File: src/rtl/mux_select_sequencer.sv
// Walks the 18:1 operand mux through every input for each output neuron of an
// autoencoder layer and hands each operand to the MAC with valid/ready and first/last flags.
module mux_select_sequencer #(
  parameter int N_IN     = 18,
  parameter int SEL_W    = 5,
  parameter int N_NEURON = 3,
  parameter int NIDX_W   = 2,
  parameter int ADDR_W   = 6
) (
  input  logic              clk,
  input  logic              rst,
  input  logic              start,
  input  logic              ready_in,
  output logic [SEL_W-1:0]  sel,
  output logic [NIDX_W-1:0] neuron_idx,
  output logic [ADDR_W-1:0] weight_addr,
  output logic              valid,
  output logic              first,
  output logic              last,
  output logic              busy,
  output logic              done
);

  localparam logic [1:0] IDLE = 2'd0;
  localparam logic [1:0] RUN  = 2'd1;
  localparam logic [1:0] DONE = 2'd2;

  localparam logic [SEL_W-1:0]  SEL_LAST  = SEL_W'(N_IN - 1);
  localparam logic [NIDX_W-1:0] NIDX_LAST = NIDX_W'(N_NEURON - 1);

  logic [1:0] state;

  // The weight address advances alongside sel, so it never needs a multiplier;
  // everything is cleared on leaving RUN so the next pass starts from zero.
  always_ff @(posedge clk) begin
    if (rst) begin
      state       <= IDLE;
      sel         <= '0;
      neuron_idx  <= '0;
      weight_addr <= '0;
    end else begin
      case (state)
        IDLE: begin
          sel         <= '0;
          neuron_idx  <= '0;
          weight_addr <= '0;
          if (start) state <= RUN;
        end
        RUN: begin
          if (ready_in) begin
            if (sel != SEL_LAST) begin
              sel         <= sel + SEL_W'(1);
              weight_addr <= weight_addr + ADDR_W'(1);
            end else if (neuron_idx != NIDX_LAST) begin
              sel         <= '0;
              neuron_idx  <= neuron_idx + NIDX_W'(1);
              weight_addr <= weight_addr + ADDR_W'(1);
            end else begin
              state       <= DONE;
              sel         <= '0;
              neuron_idx  <= '0;
              weight_addr <= '0;
            end
          end
        end
        DONE: state <= IDLE;
        default: begin
          state       <= IDLE;
          sel         <= '0;
          neuron_idx  <= '0;
          weight_addr <= '0;
        end
      endcase
    end
  end

  // Flags come only from registered state, keeping ready_in off any output path.
  assign valid = (state == RUN);
  assign first = valid && (sel == '0);
  assign last  = valid && (sel == SEL_LAST);
  assign busy  = (state != IDLE);
  assign done  = (state == DONE);

endmodule

File: config.mk
export PLATFORM = ihp-sg13g2
export DESIGN_NAME = mux_select_sequencer
export DESIGN_NICKNAME = d
export VERILOG_FILES = /design/src/rtl/mux_select_sequencer.sv
export SDC_FILE = /design/constraint.sdc
export NUM_CORES = 1
export LEC_CHECK = 0
export BUFFER_PORTS_ARGS = -buffer_cell sg13g2_buf_1
export CORE_MARGIN = 20
export CORE_UTILIZATION = 35
export DETAILED_ROUTE_END_ITERATION = 6
export MAX_ROUTING_LAYER = Metal4
export PLACE_DENSITY_LB_ADDON = 0.3
export SYNTH_ARGS = -nofsm -noshare
export SYNTH_HDL_FRONTEND = slang
export SYNTH_SLANG_ARGS = --single-unit
File: constraint.sdc
create_clock -name clk -period 1.3 [get_ports clk]
set_input_delay 0.065 -clock clk [delete_from_list [all_inputs] [get_ports clk]]
set_output_delay 0.065 -clock clk [all_outputs]
set_load 0.005 [all_outputs]
Word level (Yosys, flattened, before mapping). Cells that the tools add are included.

Flip-flop bits (word level): 15. Logic and storage cells: 41. Input bits: 4.

Bitwise logic cells: 1. Reductions and logical operators: 8. Muxes and demuxes: 16. Eq/ne operators: 9. $add $sub $neg: 3.

Operator list (count): $mux 6 (3); $mux 2 (7); $pmux 6 s2 (1); $mux 5 (2); $ne 2x2->1 const B (5); $pmux 5 s2 (1); $pmux 2 s2 (2); $add 6x1->6 const B (1); $add 5x1->5 const B (1); $eq 5x5->1 const B (1); $logic_not 5->1 (1); $ne 5x5->1 const B (1); $reduce_and 4->1 (1); $reduce_and 3->1 (1); $add 2x1->2 const B (1); $eq 2x1->1 const B (1); $eq 2x2->1 const B (1); $logic_and 1x1->1 (2); $logic_not 2->1 (1); $reduce_and 2->1 (1); $reduce_bool 2->1 (1); $not 1->1 (1).

Depth between registers and ports, before layout. Gate-level depths: netlist of run 1.

Depth in word-level cells: 5. Depth in mapped cells: 6.

Least setup slack after synthesis of run 1. OpenSTA, ideal clock, no wires.

Path type: reg2reg. Start: register state[1]. End: register weight_addr[5]. Slack: 297 ps. Data arrival time: 875 ps. Stages on the path, launching flop included: 7. Clock period less this slack: 1003 ps. Required time: 1173 ps. Path buffers: 0. Cell sequence: dfrbpq_1 -> nand2b_2 -> inv_4 -> a21oi_2 -> nand3_1 -> or3_1 -> a21oi_1.

Longest elaborated chain between the ends: 3. Elaborated cells on any way between the ends: 6.

RTL lines: start, declared (RTL line 31) `logic [1:0] state;`; start signal, assigned (RTL line 37) `state <= IDLE;`; start signal, assigned (RTL line 47) `if (start) state <= RUN;`; start signal, assigned (RTL line 59) `state <= DONE;`; $eq 2x1->1 (*); net valid (RTL line 17) `output logic valid,`; $ne 2x2->1 (no line); $reduce_and 2->1 (no line); end signal, assigned (RTL line 53) `weight_addr <= weight_addr + ADDR_W'(1);`; end signal, assigned (RTL line 57) `weight_addr <= weight_addr + ADDR_W'(1);`; end, declared (RTL line 16) `output logic [ADDR_W-1:0] weight_addr,`.

Mark *: on every way through the listed nets, which the timed path passes. The rest lies on a longest branch. A chain may end at the register's enable or synchronous reset.

Final worst setup path of run 1.
Start: register state[1]. End: output first.

Longest elaborated chain between the ends: 2.

RTL lines: $eq 2x1->1 (RTL line 78) `assign valid = (state == RUN);`; $logic_and 1x1->1 (RTL line 79) `assign first = valid && (sel == '0);`; end, declared (RTL line 18) `output logic first,`.

No other way between the ends.

==> summary by stage, run 1 <==
STA
The timing-limited maximum frequency is 0.870 GHz. The fraction of the cycle the final worst path needs is 0.884. The number of pins exceeding their max-slew limit in the final report came to 0. The number of hold violations in the final report is 0.

The relative max-transition margin is 0.919. The final worst slack is 0.151 ns. For the finished layout, the period the worst path requires is 1.15 ns. For the final database, setup skew stands at 0.00395 ns.

Setup violations remaining at the end of the flow were counted as 0. After routing, the total negative slack on setup checks comes to 0 ns. The max-fanout violation count is 0. The worst-margin pin slew is 0.202 ns. Setup repair after global routing left no endpoint under its margin.

Pwr
The switching power is 139 uW. The share of total power dissipated in sequential elements is 0.734. The leakage power summed over all cells is 134 nW.

The cell area power density is 486 mW/mm2. The part of the power in combinational logic is 0.055. Internal power comes to 722 uW. The worst IR drop on VDD is 0.00307 V.

The clock share of power is 0.210. Of the total power, the share spent switching nets is 0.162.

Cells and area
After routing the design area is 0.00177 mm2. The final net count is 137. The share of layout cells above drive strength 1 is 0.0758. Excluding fillers, the count of instances in the completed layout stands at 132. In the layout the commonest cells are 24 x buf_1, 15 x dfrbpq_1, 15 x tiehi. Leaving out fill and tap cells, the most frequent cell in the layout is buf_1.

The area growth from synthesis to layout is 22.0%. The count of antenna diodes in the layout is 0. Measured on the finished design, the core utilization comes to 0.459.

Route
Using the TritonRoute via totals, the vias-per-cell ratio works out to 5.39. Wire segments on Metal3 add up to 1.06 mm in the final route. The detail route stage leaves a number of antenna-violating nets equal to 0. The total Metal4 wirelength after detailed routing is 3 um.

Summing over every cut layer, the via total after detailed routing is 712. The first-iteration detailed-routing DRC count is 73. After detailed routing, the average wire length per cell comes to 20.2 um. The first detailed-routing pass took 4 iterations.

Wires add up to 2.67 mm. The highest routing layer actually used is Metal4. In the routed design, unresolved DRC markers number 0.

The Metal2 routed wirelength after detailed routing is 1.61 mm.

Worst setup path
In this design, the critical path's most frequently occurring cell is buf_1. The arrival time at the worst endpoint is 1.08 ns. On the critical path, the stage with the largest delay is an instance of dfrbpq_1. The cell type group with the largest total delay on the critical path is simple AND/OR/NAND/NOR gates. The critical path starts at state[1]$_SDFFE_PP0P_. The setup check on the worst reg-to-reg path leaves a slack of 0.16 ns. STA classifies the critical path endpoint as an output pin. In this run the worst setup path terminates at first. The launch point of the worst reg-to-reg path is sel[0]$_SDFFE_PP0P_. The number of cells traversed by the worst register-to-register path is 5.

The worst setup path is launched from a flop. Along the worst path, the maximum fanout reaches 8. The number of buffers and inverters on the critical path is 3. The worst setup path is of the reg -> out kind. The critical path goes through nand2b_2, inv_4, buf_1, nand2_1, nor4_1, buf_1.

The data required time of the critical path is 1.24 ns. The number of logic stages on the critical path including buffering is 6. For this run, the slowest stage of the critical path takes 0.20 ns. In this run the critical register-to-register path is captured at weight_addr[3]$_SDFFE_PP0P_.

Die
During I/O placement, the number of pins put on the boundary was 22. The die is 104 um tall. The count of standard-cell rows is 16.

The die is 104 um wide. The flow inserted 0 tap cells. The initial utilization of the core area, before any placement, comes to 0.376. In this run the standard cell core region covers 0.00386 mm2.

The die covers 0.0109 mm2.

Placement
At the end of routability-driven placement, the weighted congestion stood at 0.598. Buffers placed on the I/O ports in this run total 21. Summed over all nets, the half-perimeter wirelength after detailed placement is 2.13 mm. The setup slack at placement is 0.164 ns.

The placed instances occupy a cell area of 0.00172 mm2. The placed cell count is 126.

Synth
The post-synthesis register bit count is 15. The share of the Yosys chip area taken by registers is 0.506. The synthesized area per cell is 16.3 um2. The count of synthesis-stage warnings from yosys is 1. Synthesis produced a netlist whose cell count is 89. The synthesized netlist occupies a cell area of 0.00145 mm2. The commonest register cell after synthesis is dfrbpq_1.

In this run, distinct cell masters in the synthesized netlist total 25.

Clocking
The clock slew at the register clock pins of the worst setup and hold paths is 0.05 ns. The clock reaches the later pin of the worst-skew pair after 0.18 ns. The post-CTS setup-driven buffer insertion count is 0. The clock tree from TritonCTS is built. After clock tree synthesis, the repair step resized 0 gates. The library cell used as clock root buffer is buf_2. The maximum buffer depth of the clock tree is 2. CTS saw 15 sinks. The H-tree was split into 2 levels. The CTS buffer count is 5. The number of buffers added to fix hold violations after cts is 0.

Status
The run finished with clean final reports.

Global route
The initial antenna violation count is 0. The number of global-route vias before repair came to 744. The global-route wire length before repair is 4.46 mm. Entering global routing, the biggest net connects 9 pins.

The global-route congestion overflow total is 0. For this run, the total global-route usage over all layers was measured as 0.0543.

Hold path
In this run the worst hold path is classified as in -> reg.

Flow run
The count of maximum capacitance violations is 0.
[registers in the layout (all words and copies together) (netlist names)]
signal       count
weight_addr      6
neuron_idx       2
state            2
sel              5
[power by group through the flow]
stage | sequential, mW | combinational [mW] | clock (mW)
2_1_floorplan | 0.641 | 0.0310 | 0
3_3_place_gp | 0.642 | 0.0468 | 0
3_5_place_dp | 0.642 | 0.0472 | 0
4_1_cts | 0.633 | 0.0474 | 0.189
5_1_grt | 0.632 | 0.0544 | 0.210
6_report | 0.633 | 0.0476 | 0.181
[layer usage]
layer / global-route usage / up-vias
Metal4: 0 / 0
Metal2: 0.109 / 319
Metal1: - / 391
Metal3: 0.0539 / 2
Metal5: - / -
[how the worst min path moves through the flow]
stage	startpoint	to	slack [ns]	cells past startpoint
finish	start	state[0]$_SDFFE_PP0P_	0.08	3
floorplan	start	state[0]$_SDFFE_PP0P_	0.18	2
detailed placement	start	state[0]$_SDFFE_PP0P_	0.27	3
global route	start	state[0]$_SDFFE_PP0P_	0.07	3
CTS	start	state[0]$_SDFFE_PP0P_	0.07	3
global placement	start	state[0]$_SDFFE_PP0P_	0.25	3
[layout make-up]
| type | count | area, um2 |
|---|---|---|
| repair buffers | 24 | 174 |
| multi-input cells | 67 | 671 |
| clock buffers | 5 | 45.4 |
| tie cells | 15 | 109 |
| clock inverters | 1 | 5.44 |
| inverters | 5 | 32.7 |
| fillers | 241 | 2090 |
| flip-flops and latches | 15 | 735 |
[logic make-up (layout without fill, tap and decap cells)]
logic type | count (synthesis) | after routing | synth area share
AO/OA/AOI/OAI | 17 | 17 | 0.117
XOR/XNOR | 7 | 7 | 0.0699
buffers and inverters | 6 | 35 | 0.0275
flip-flops | 15 | 15 | 0.506
other | 1 | 15 | 0.00499
AND/OR/NAND/NOR | 43 | 43 | 0.275
[synthesized netlist by cell type (2+ instances only)]
cell type,number,share of area
a21o_1,2,0.017
a21oi_1,7,0.044
a22oi_1,2,0.015
and2_1,3,0.019
dfrbpq_1,15,0.51
inv_1,4,0.015
nand2_1,4,0.020
nand3_1,3,0.019
nand3b_1,3,0.026
nand4_1,5,0.037
nor2_1,13,0.065
nor3_1,3,0.019
nor4_1,3,0.022
o21ai_1,5,0.031
xor2_1,7,0.070
[through the flow]
stage / hold slack [ns] / power [mW]
detailed placement: 0.268 / 0.689
CTS: 0.0705 / 0.869
finish: 0.0776 / 0.862
floorplan: 0.184 / 0.672
global placement: 0.253 / 0.688
global route: 0.0706 / 0.897
[tightest hold or removal path, delay by kind of cell]
kind,cells,cell delay (ns)
buffers and inverters,1,0.05
and+or+nand+nor,2,0.11
Note: power is estimated with default switching activity, not from simulation.
==> inputs of run 2 (changes only) <==
- BUFFER_PORTS_ARGS: -buffer_cell sg13g2_buf_1 -> -buffer_cell sg13g2_buf_2
==> run 2 against run 1 <==
Against the previous run:
- global-route usage down 0.19 points
- utilization grew 1.2 points
- design area rose by 2.6%
- worst setup slack better by 0.021 ns
- sequential power about the same
- maximum frequency rose by 1.8%
- first-iteration DRC count down 33%
- register-to-register slack improved by 0.05 ns
- via count grew 0.56%
- critical path depth unchanged
- combinational power rose by 8.6%
- critical endpoint unchanged
==> summary by stage, run 2 (synthesized netlist as in run 1, its figures left out) <==
STA
The max-fanout violation count is 0 (unchanged). The relative max-transition margin was 0.926 (+0.00648). The number of hold violations in the final report was 0 (unchanged). The final-layout setup total negative slack is 0 ns (unchanged).

The worst slack on hold paths is 0.0991 ns (+0.0215 ns). The final-report setup violation count is 0 (unchanged). The number of pins exceeding their max-slew limit in the final report is 0 (unchanged). Setup repair after global routing left no endpoint under its margin. The final critical-path required period is 1.13 ns (-0.0208 ns).

The worst-margin pin slew came to 0.186 ns (-0.0162 ns). The fraction of the cycle the final worst path needs came to 0.868 (-0.0160). The clock skew is 0.00617 ns (+0.00222 ns). The timing-limited maximum frequency came to 0.886 GHz (+1.8%).

Pwr
The worst IR drop on VDD came to 0.00356 V (+16%). The total power draw is 865 uW (+0.35%). The cell area power density is 476 mW/mm2 (-2.2%).

The leakage power summed over all cells is 131 nW (-2.1%).

Global route
The maximum number of pins on one net before global-route repair is 9 (unchanged). The number of global-route vias before repair came to 735 (-1.2%). The initial antenna violation count is 0 (unchanged).

The global-route wire length before repair is 4.34 mm (-2.6%). The overall global routing resource usage came to 0.0524 (-0.00189). The global-route congestion overflow total is 0 (unchanged).

Worst setup path
The data required time of the critical path is 1.24 ns (about the same). The endpoint identified for the worst register-to-register timing path is weight_addr[4]$_SDFFE_PP0P_. The class of the most critical setup path is reg -> out.

The critical path endpoint category is an output pin. The reg-to-reg setup timing slack was 0.21 ns (+0.05 ns). The arrival time at the worst endpoint is 1.06 ns (-0.02 ns). The type of element launching the critical path is a flop. The first element of the critical path is state[0]$_SDFFE_PP0P_. The number of cells traversed by the worst register-to-register path came to 5 (unchanged). The worst register-to-register path begins at sel[0]$_SDFFE_PP0P_. In this run the worst setup path terminates at first. The maximum fanout count along the critical path is 8 (unchanged).

Die
The die outline height is 104 um (unchanged). The well tap count is 0 (unchanged). The count of standard-cell rows came to 16 (unchanged).

The total die area is 0.0109 mm2 (unchanged). The boundary pin count is 22 (unchanged). The area of the core was 0.00386 mm2 (unchanged). The initial cell density of the core is 0.376 (unchanged). The die extent in x is 104 um (unchanged).

Cells and area
The library cells used most frequently in the layout, excluding fill and tap cells, are 27 x buf_2, 15 x dfrbpq_1, 15 x tiehi. The post-route core utilization was 0.471 (+0.0117). The final net count came to 137 (unchanged). The non-filler instance count after layout is 132 (unchanged). In the final layout, the registers with the most flip-flops are weight_addr x6, sel x5. The largest register by flop count is weight_addr. Leaving out fill and tap cells, the most frequent cell in the layout is buf_2.

The flip-flop count of the largest register after layout is 6 (unchanged). The count of antenna diodes in the layout is 0 (unchanged). The area growth from synthesis to layout is 25.1%. The share of layout cells above drive strength 1 came to 0.250 (+0.174).

Clocking
The worst-skew pair later-pin latency was 0.18 ns (about the same). The maximum level of the CTS H-tree is 2 (unchanged). The CTS buffer count is 5 (unchanged). The clock tree from TritonCTS is built. The number of buffers added to fix hold violations after cts came to 0 (unchanged). The count of cells resized by post-cts repair is 0 (unchanged).

The library cell used as clock root buffer is buf_2. The clock slew at the register clock pins of the worst setup and hold paths is 0.05 ns (about the same). The number of sinks handled by clock tree synthesis is 15 (unchanged). The maximum buffer depth of the clock tree is 2 (unchanged). The post-CTS setup-driven buffer insertion count is 0 (unchanged).

Route
The first-pass iteration count of the detailed router is 4 (unchanged). The first-iteration detailed-routing DRC count is 49 (-33%). The final routed wire length divided by cell count was 20.4 um (+0.86%). The remaining antenna violation count came to 0 (unchanged).

The final routed wirelength across all metal layers is 2.70 mm (+0.86%). The number of design rule violations left after detail routing is 0 (unchanged). The via density per instance came to 5.42 (+0.56%).

The total number of vias is 716 (+0.56%).

Placement
The routability-driven placement congestion ratio came to 0.605 (+1.2%). The placed cell count is 126 (unchanged). The number of buffers inserted by port buffering is 21 (unchanged). The detailed placement HPWL came to 2.15 mm (+1.0%).

Flow run
The count of maximum capacitance violations is 0 (unchanged).

Hold path
In this run the worst hold path is classified as in -> reg.

Status
The run finished with clean final reports.
-- run 2: cell types whose count changed in the layout (fill, tap and decap cells not counted) --
cell,delta
a21oi_1,-1
a21oi_2,+1
buf_1,-22
buf_2,+22
-- run 2: worst min path at each step --
stage                                from                    end  slack, ns  cells after the start
floorplan                           start  state[0]$_SDFFE_PP0P_       0.18                      2
global placement                    start  state[0]$_SDFFE_PP0P_       0.26                      3
detailed placement  state[1]$_SDFFE_PP0P_  state[0]$_SDFFE_PP0P_       0.29                      1
CTS                                 start  state[0]$_SDFFE_PP0P_        0.1                      3
global route                        start  state[0]$_SDFFE_PP0P_       0.09                      3
finish                              start  state[0]$_SDFFE_PP0P_        0.1                      3
-- run 2: critical path, stage by stage, from the launching register on --
cell      delay [ns]
dfrbpq_1        0.24
nand2b_2        0.14
inv_4           0.04
buf_2           0.12
nand2_1         0.07
nor4_1          0.15
buf_2           0.12
-- run 2: stage by stage --
| stage | cell area, um2 | worst slack, ns |
|---|---|---|
| detailed placement | 1760 | 0.133 |
| finish | 1820 | 0.172 |
| global placement | 1760 | 0.160 |
| CTS | 1810 | 0.110 |
| global route | 1820 | 0.0326 |
| floorplan | 1550 | 0.297 |
-- run 2: metal layers --
| layer | track usage | vias to the layer above | wire (um) |
|---|---|---|---|
| Metal1 | - | 394 | - |
| Metal4 | 0 | 0 | 28 |
| Metal5 | - | - | 0 |
| Metal3 | 0.0522 | 8 | 1070 |
| Metal2 | 0.105 | 314 | 1600 |
-- run 2: area by class of cell --
type	count	area, um2
inverter	5	32.7
clock buffer	5	45.4
multi-input combinational	67	677
tie	15	109
clock inverter	1	5.44
timing repair buffer	24	214
fill	250	2040
sequential	15	735
-- run 2: where the power goes --
part	internal (mW)	switching [mW]
combinational	0.0199	0.0317
clock	0.0781	0.102
sequential	0.628	0.00513
==> inputs of run 3 (changes only) <==
==> constraint.sdc (replaced) <==
create_clock -name clk -period 1.3 [get_ports clk]
set_input_delay 0.26 -clock clk [delete_from_list [all_inputs] [get_ports clk]]
set_output_delay 0.26 -clock clk [all_outputs]
set_load 0.005 [all_outputs]
==> run 3 against run 2 <==
Against the previous run:
- clock skew fell by 0.0011 ns
- count of clock-buffer cells in the layout stayed put
- via count rose by 2.0%
- register-to-register slack is essentially flat
- maximum frequency is 3.0% lower
- sequential power hardly changed
- design area increased by 0.40%
- utilization rose by 0.19 points
- global-route usage rose by 0.20 points
- final cell count increased by 1.5%
- highest routed layer unchanged
- sequential cell count did not move
==> summary by stage, run 3 (synthesized netlist as in run 1, its figures left out) <==
Status
The flow ran to the end, and the final reports show no timing, DRC or antenna violations.

Hold path
The worst hold path terminates at sel[0]$_SDFFE_PP0P_. The class of the worst hold path is in -> reg. The worst hold path depth was 2 (-1). The worst hold path begins at rst.

Route
The total length of routed Metal3 wires is 1.06 mm (-0.66%). The total number of vias is 730 (+2.0%). The via density per instance is 5.45 (+0.43%). The final routed wire length divided by cell count is 20.1 um (-1.7%). The first-pass iteration count of the detailed router came to 4 (unchanged).

The remaining antenna violation count is 0 (unchanged). The total Metal4 wirelength after detailed routing is 19 um (-32%). The Metal2 routed wirelength after detailed routing was 1.61 mm (+0.69%).

The number of design rule violations left after detail routing is 0 (unchanged). The first-iteration detailed-routing DRC count was 62 (+27%). The final routed wirelength across all metal layers came to 2.69 mm (-0.22%).

Worst setup path
The data required time of the critical path is 1.04 ns (-0.20 ns). Among cell families on the critical path, the largest total delay comes from simple AND/OR/NAND/NOR gates. The reg-to-reg setup timing slack is 0.20 ns (about the same). In this run the worst setup path begins at state[0]$_SDFFE_PP0P_. The number of cells traversed by the worst register-to-register path came to 7 (+2). The maximum fanout count along the critical path is 6 (-2). The worst setup path is captured at an output pin. The buffering stage count on the worst path with inverters included is 2 (-1).

The worst setup path is launched from a flop. The critical-path cell with the highest stage delay is dfrbpq_1. The endpoint identified for the worst register-to-register timing path is weight_addr[3]$_SDFFE_PP0P_. The class of the most critical setup path is reg -> out. Walking the worst path, the cells encountered are nand2b_2, inv_4, nand2_1, nor4_1, buf_2.

The arrival time at the worst endpoint was 0.90 ns (-0.16 ns). The largest stage delay on the critical path is 0.24 ns (about the same). In this run the critical register-to-register path is launched from state[1]$_SDFFE_PP0P_.

Pwr
The part of the power in combinational logic is 0.059 (about the same). The total power draw was 869 uW (+0.46%). The cell internal power dissipation was 726 uW (about the same).

The clock share of power came to 0.213 (+0.005). The switching share of power is 0.165 (+0.00450). The switching power was 143 uW (+3.3%).

The worst IR drop on VDD is 0.00512 V (+44%). The register share of total power is 0.727 (-0.005). The cell area power density is 476 mW/mm2 (about the same). The leakage power summed over all cells came to 133 nW (+1.5%).

Cells and area
The flip-flop count of the largest register after layout is 6 (unchanged). The share of layout cells above drive strength 1 came to 0.231 (-0.0187). The largest registers in the layout are weight_addr x6, sel x5.

The non-filler instance count after layout was 134 (+1.5%). The finished layout cell area was 0.00183 mm2 (+0.40%). The total of fill cells in the finished design came to 243 (-2.8%). The most common cell after layout, fill and taps aside is buf_2. The post-route core utilization is 0.473 (+0.00188). The largest register by flop count is weight_addr. Compared with the post-synthesis result, the final layout area differs by 25.6%. Leaving out fill and tap cells, the most frequent cells in the layout are 26 x buf_2, 15 x dfrbpq_1, 15 x tiehi. The final net count came to 139 (+1.5%). The count of antenna diodes in the layout is 0 (unchanged).

STA
The final-layout setup total negative slack is 0 ns (unchanged). The final worst slack came to 0.137 ns (-0.0350 ns). The number of hold violations in the final report is 0 (unchanged). The relative max-transition margin is 0.920 (-0.00614).

The final critical-path required period is 1.16 ns (+0.0350 ns). The final-report setup violation count is 0 (unchanged). Setup repair after global routing left no endpoint under its margin. The worst slack on hold paths is 0.238 ns (+0.139 ns). The worst-margin pin slew is 0.201 ns (+0.0154 ns). The timing-limited maximum frequency was 0.860 GHz (-3.0%). The fraction of the cycle the final worst path needs is 0.895 (+0.0270). The number of pins exceeding their max-slew limit in the final report is 0 (unchanged). The max-fanout violation count is 0 (unchanged).

The clock skew came to 0.00504 ns (-0.00112 ns).

Global route
The global-route wire length before repair was 4.50 mm (+3.7%). The overall global routing resource usage is 0.0544 (+0.00203). The maximum number of pins on one net before global-route repair is 8 (-1).

The initial antenna violation count is 0 (unchanged). The global-route congestion overflow total is 0 (unchanged). The number of global-route vias before repair is 785 (+6.8%).

Clocking
The CTS buffer count is 5 (unchanged). The library cell used as clock root buffer is buf_2. The worst-skew pair later-pin latency is 0.19 ns (about the same). The count of cells resized by post-cts repair is 0 (unchanged).

The number of buffers added to fix hold violations after cts is 0 (unchanged). The number of sinks handled by clock tree synthesis is 15 (unchanged). The post-CTS setup-driven buffer insertion count was 0 (unchanged). The clock tree from TritonCTS is built. The maximum buffer depth of the clock tree is 2 (unchanged). The clock slew at the register clock pins of the worst setup and hold paths was 0.05 ns (about the same). The maximum level of the CTS H-tree is 2 (unchanged).

Placement
The setup slack at placement is 0.167 ns (+0.0337 ns). The detailed placement HPWL is 2.11 mm (-1.7%). The number of buffers inserted by port buffering is 21 (unchanged). The placed instance area is 0.00177 mm2 (+0.82%). The placed cell count is 128 (+1.6%). The routability-driven placement congestion ratio is 0.607 (+0.33%).

Flow run
The count of maximum capacitance violations is 0 (unchanged).

Die
The initial cell density of the core is 0.376 (unchanged). The die outline height is 104 um (unchanged). The count of standard-cell rows is 16 (unchanged).

The area of the core is 0.00386 mm2 (unchanged). The total die area came to 0.0109 mm2 (unchanged). The boundary pin count is 22 (unchanged). The well tap count came to 0 (unchanged). The die extent in x is 104 um (unchanged).
run 3: cell type report:
cell class              count  area (um2)  share of cell area
clock buffers               5        45.4              0.0249
clock inverters             1        5.44             0.00298
inverters                   5        32.7              0.0179
multi-input cells          67         671               0.368
flip-flops and latches     15         735               0.403
tie cells                  15         109              0.0596
repair buffers             26         227               0.124
run 3: routing by layer:
metal   track usage  share of wire
Metal2        0.110           0.60
Metal3       0.0539           0.39
Metal4            0         0.0071
Metal5            -              0
run 3: how the worst max path moves through the flow:
stage,end,slack [ns],cells past startpoint
global placement,weight_addr[5]$_SDFFE_PP0P_,0.20,6
detailed placement,weight_addr[3]$_SDFFE_PP0P_,0.17,7
finish,first,0.14,5
floorplan,weight_addr[5]$_SDFFE_PP0P_,0.30,6
CTS,first,0.11,5
global route,first,0.02,5
run 3: power groups by stage:
stage               Clock (mW)  Sequential (mW)  Combinational, mW
finish                   0.185            0.632             0.0515
global route             0.214            0.631             0.0602
CTS                      0.195            0.631             0.0522
detailed placement           0            0.641             0.0520
global placement             0            0.641             0.0517
floorplan                    0            0.641             0.0310
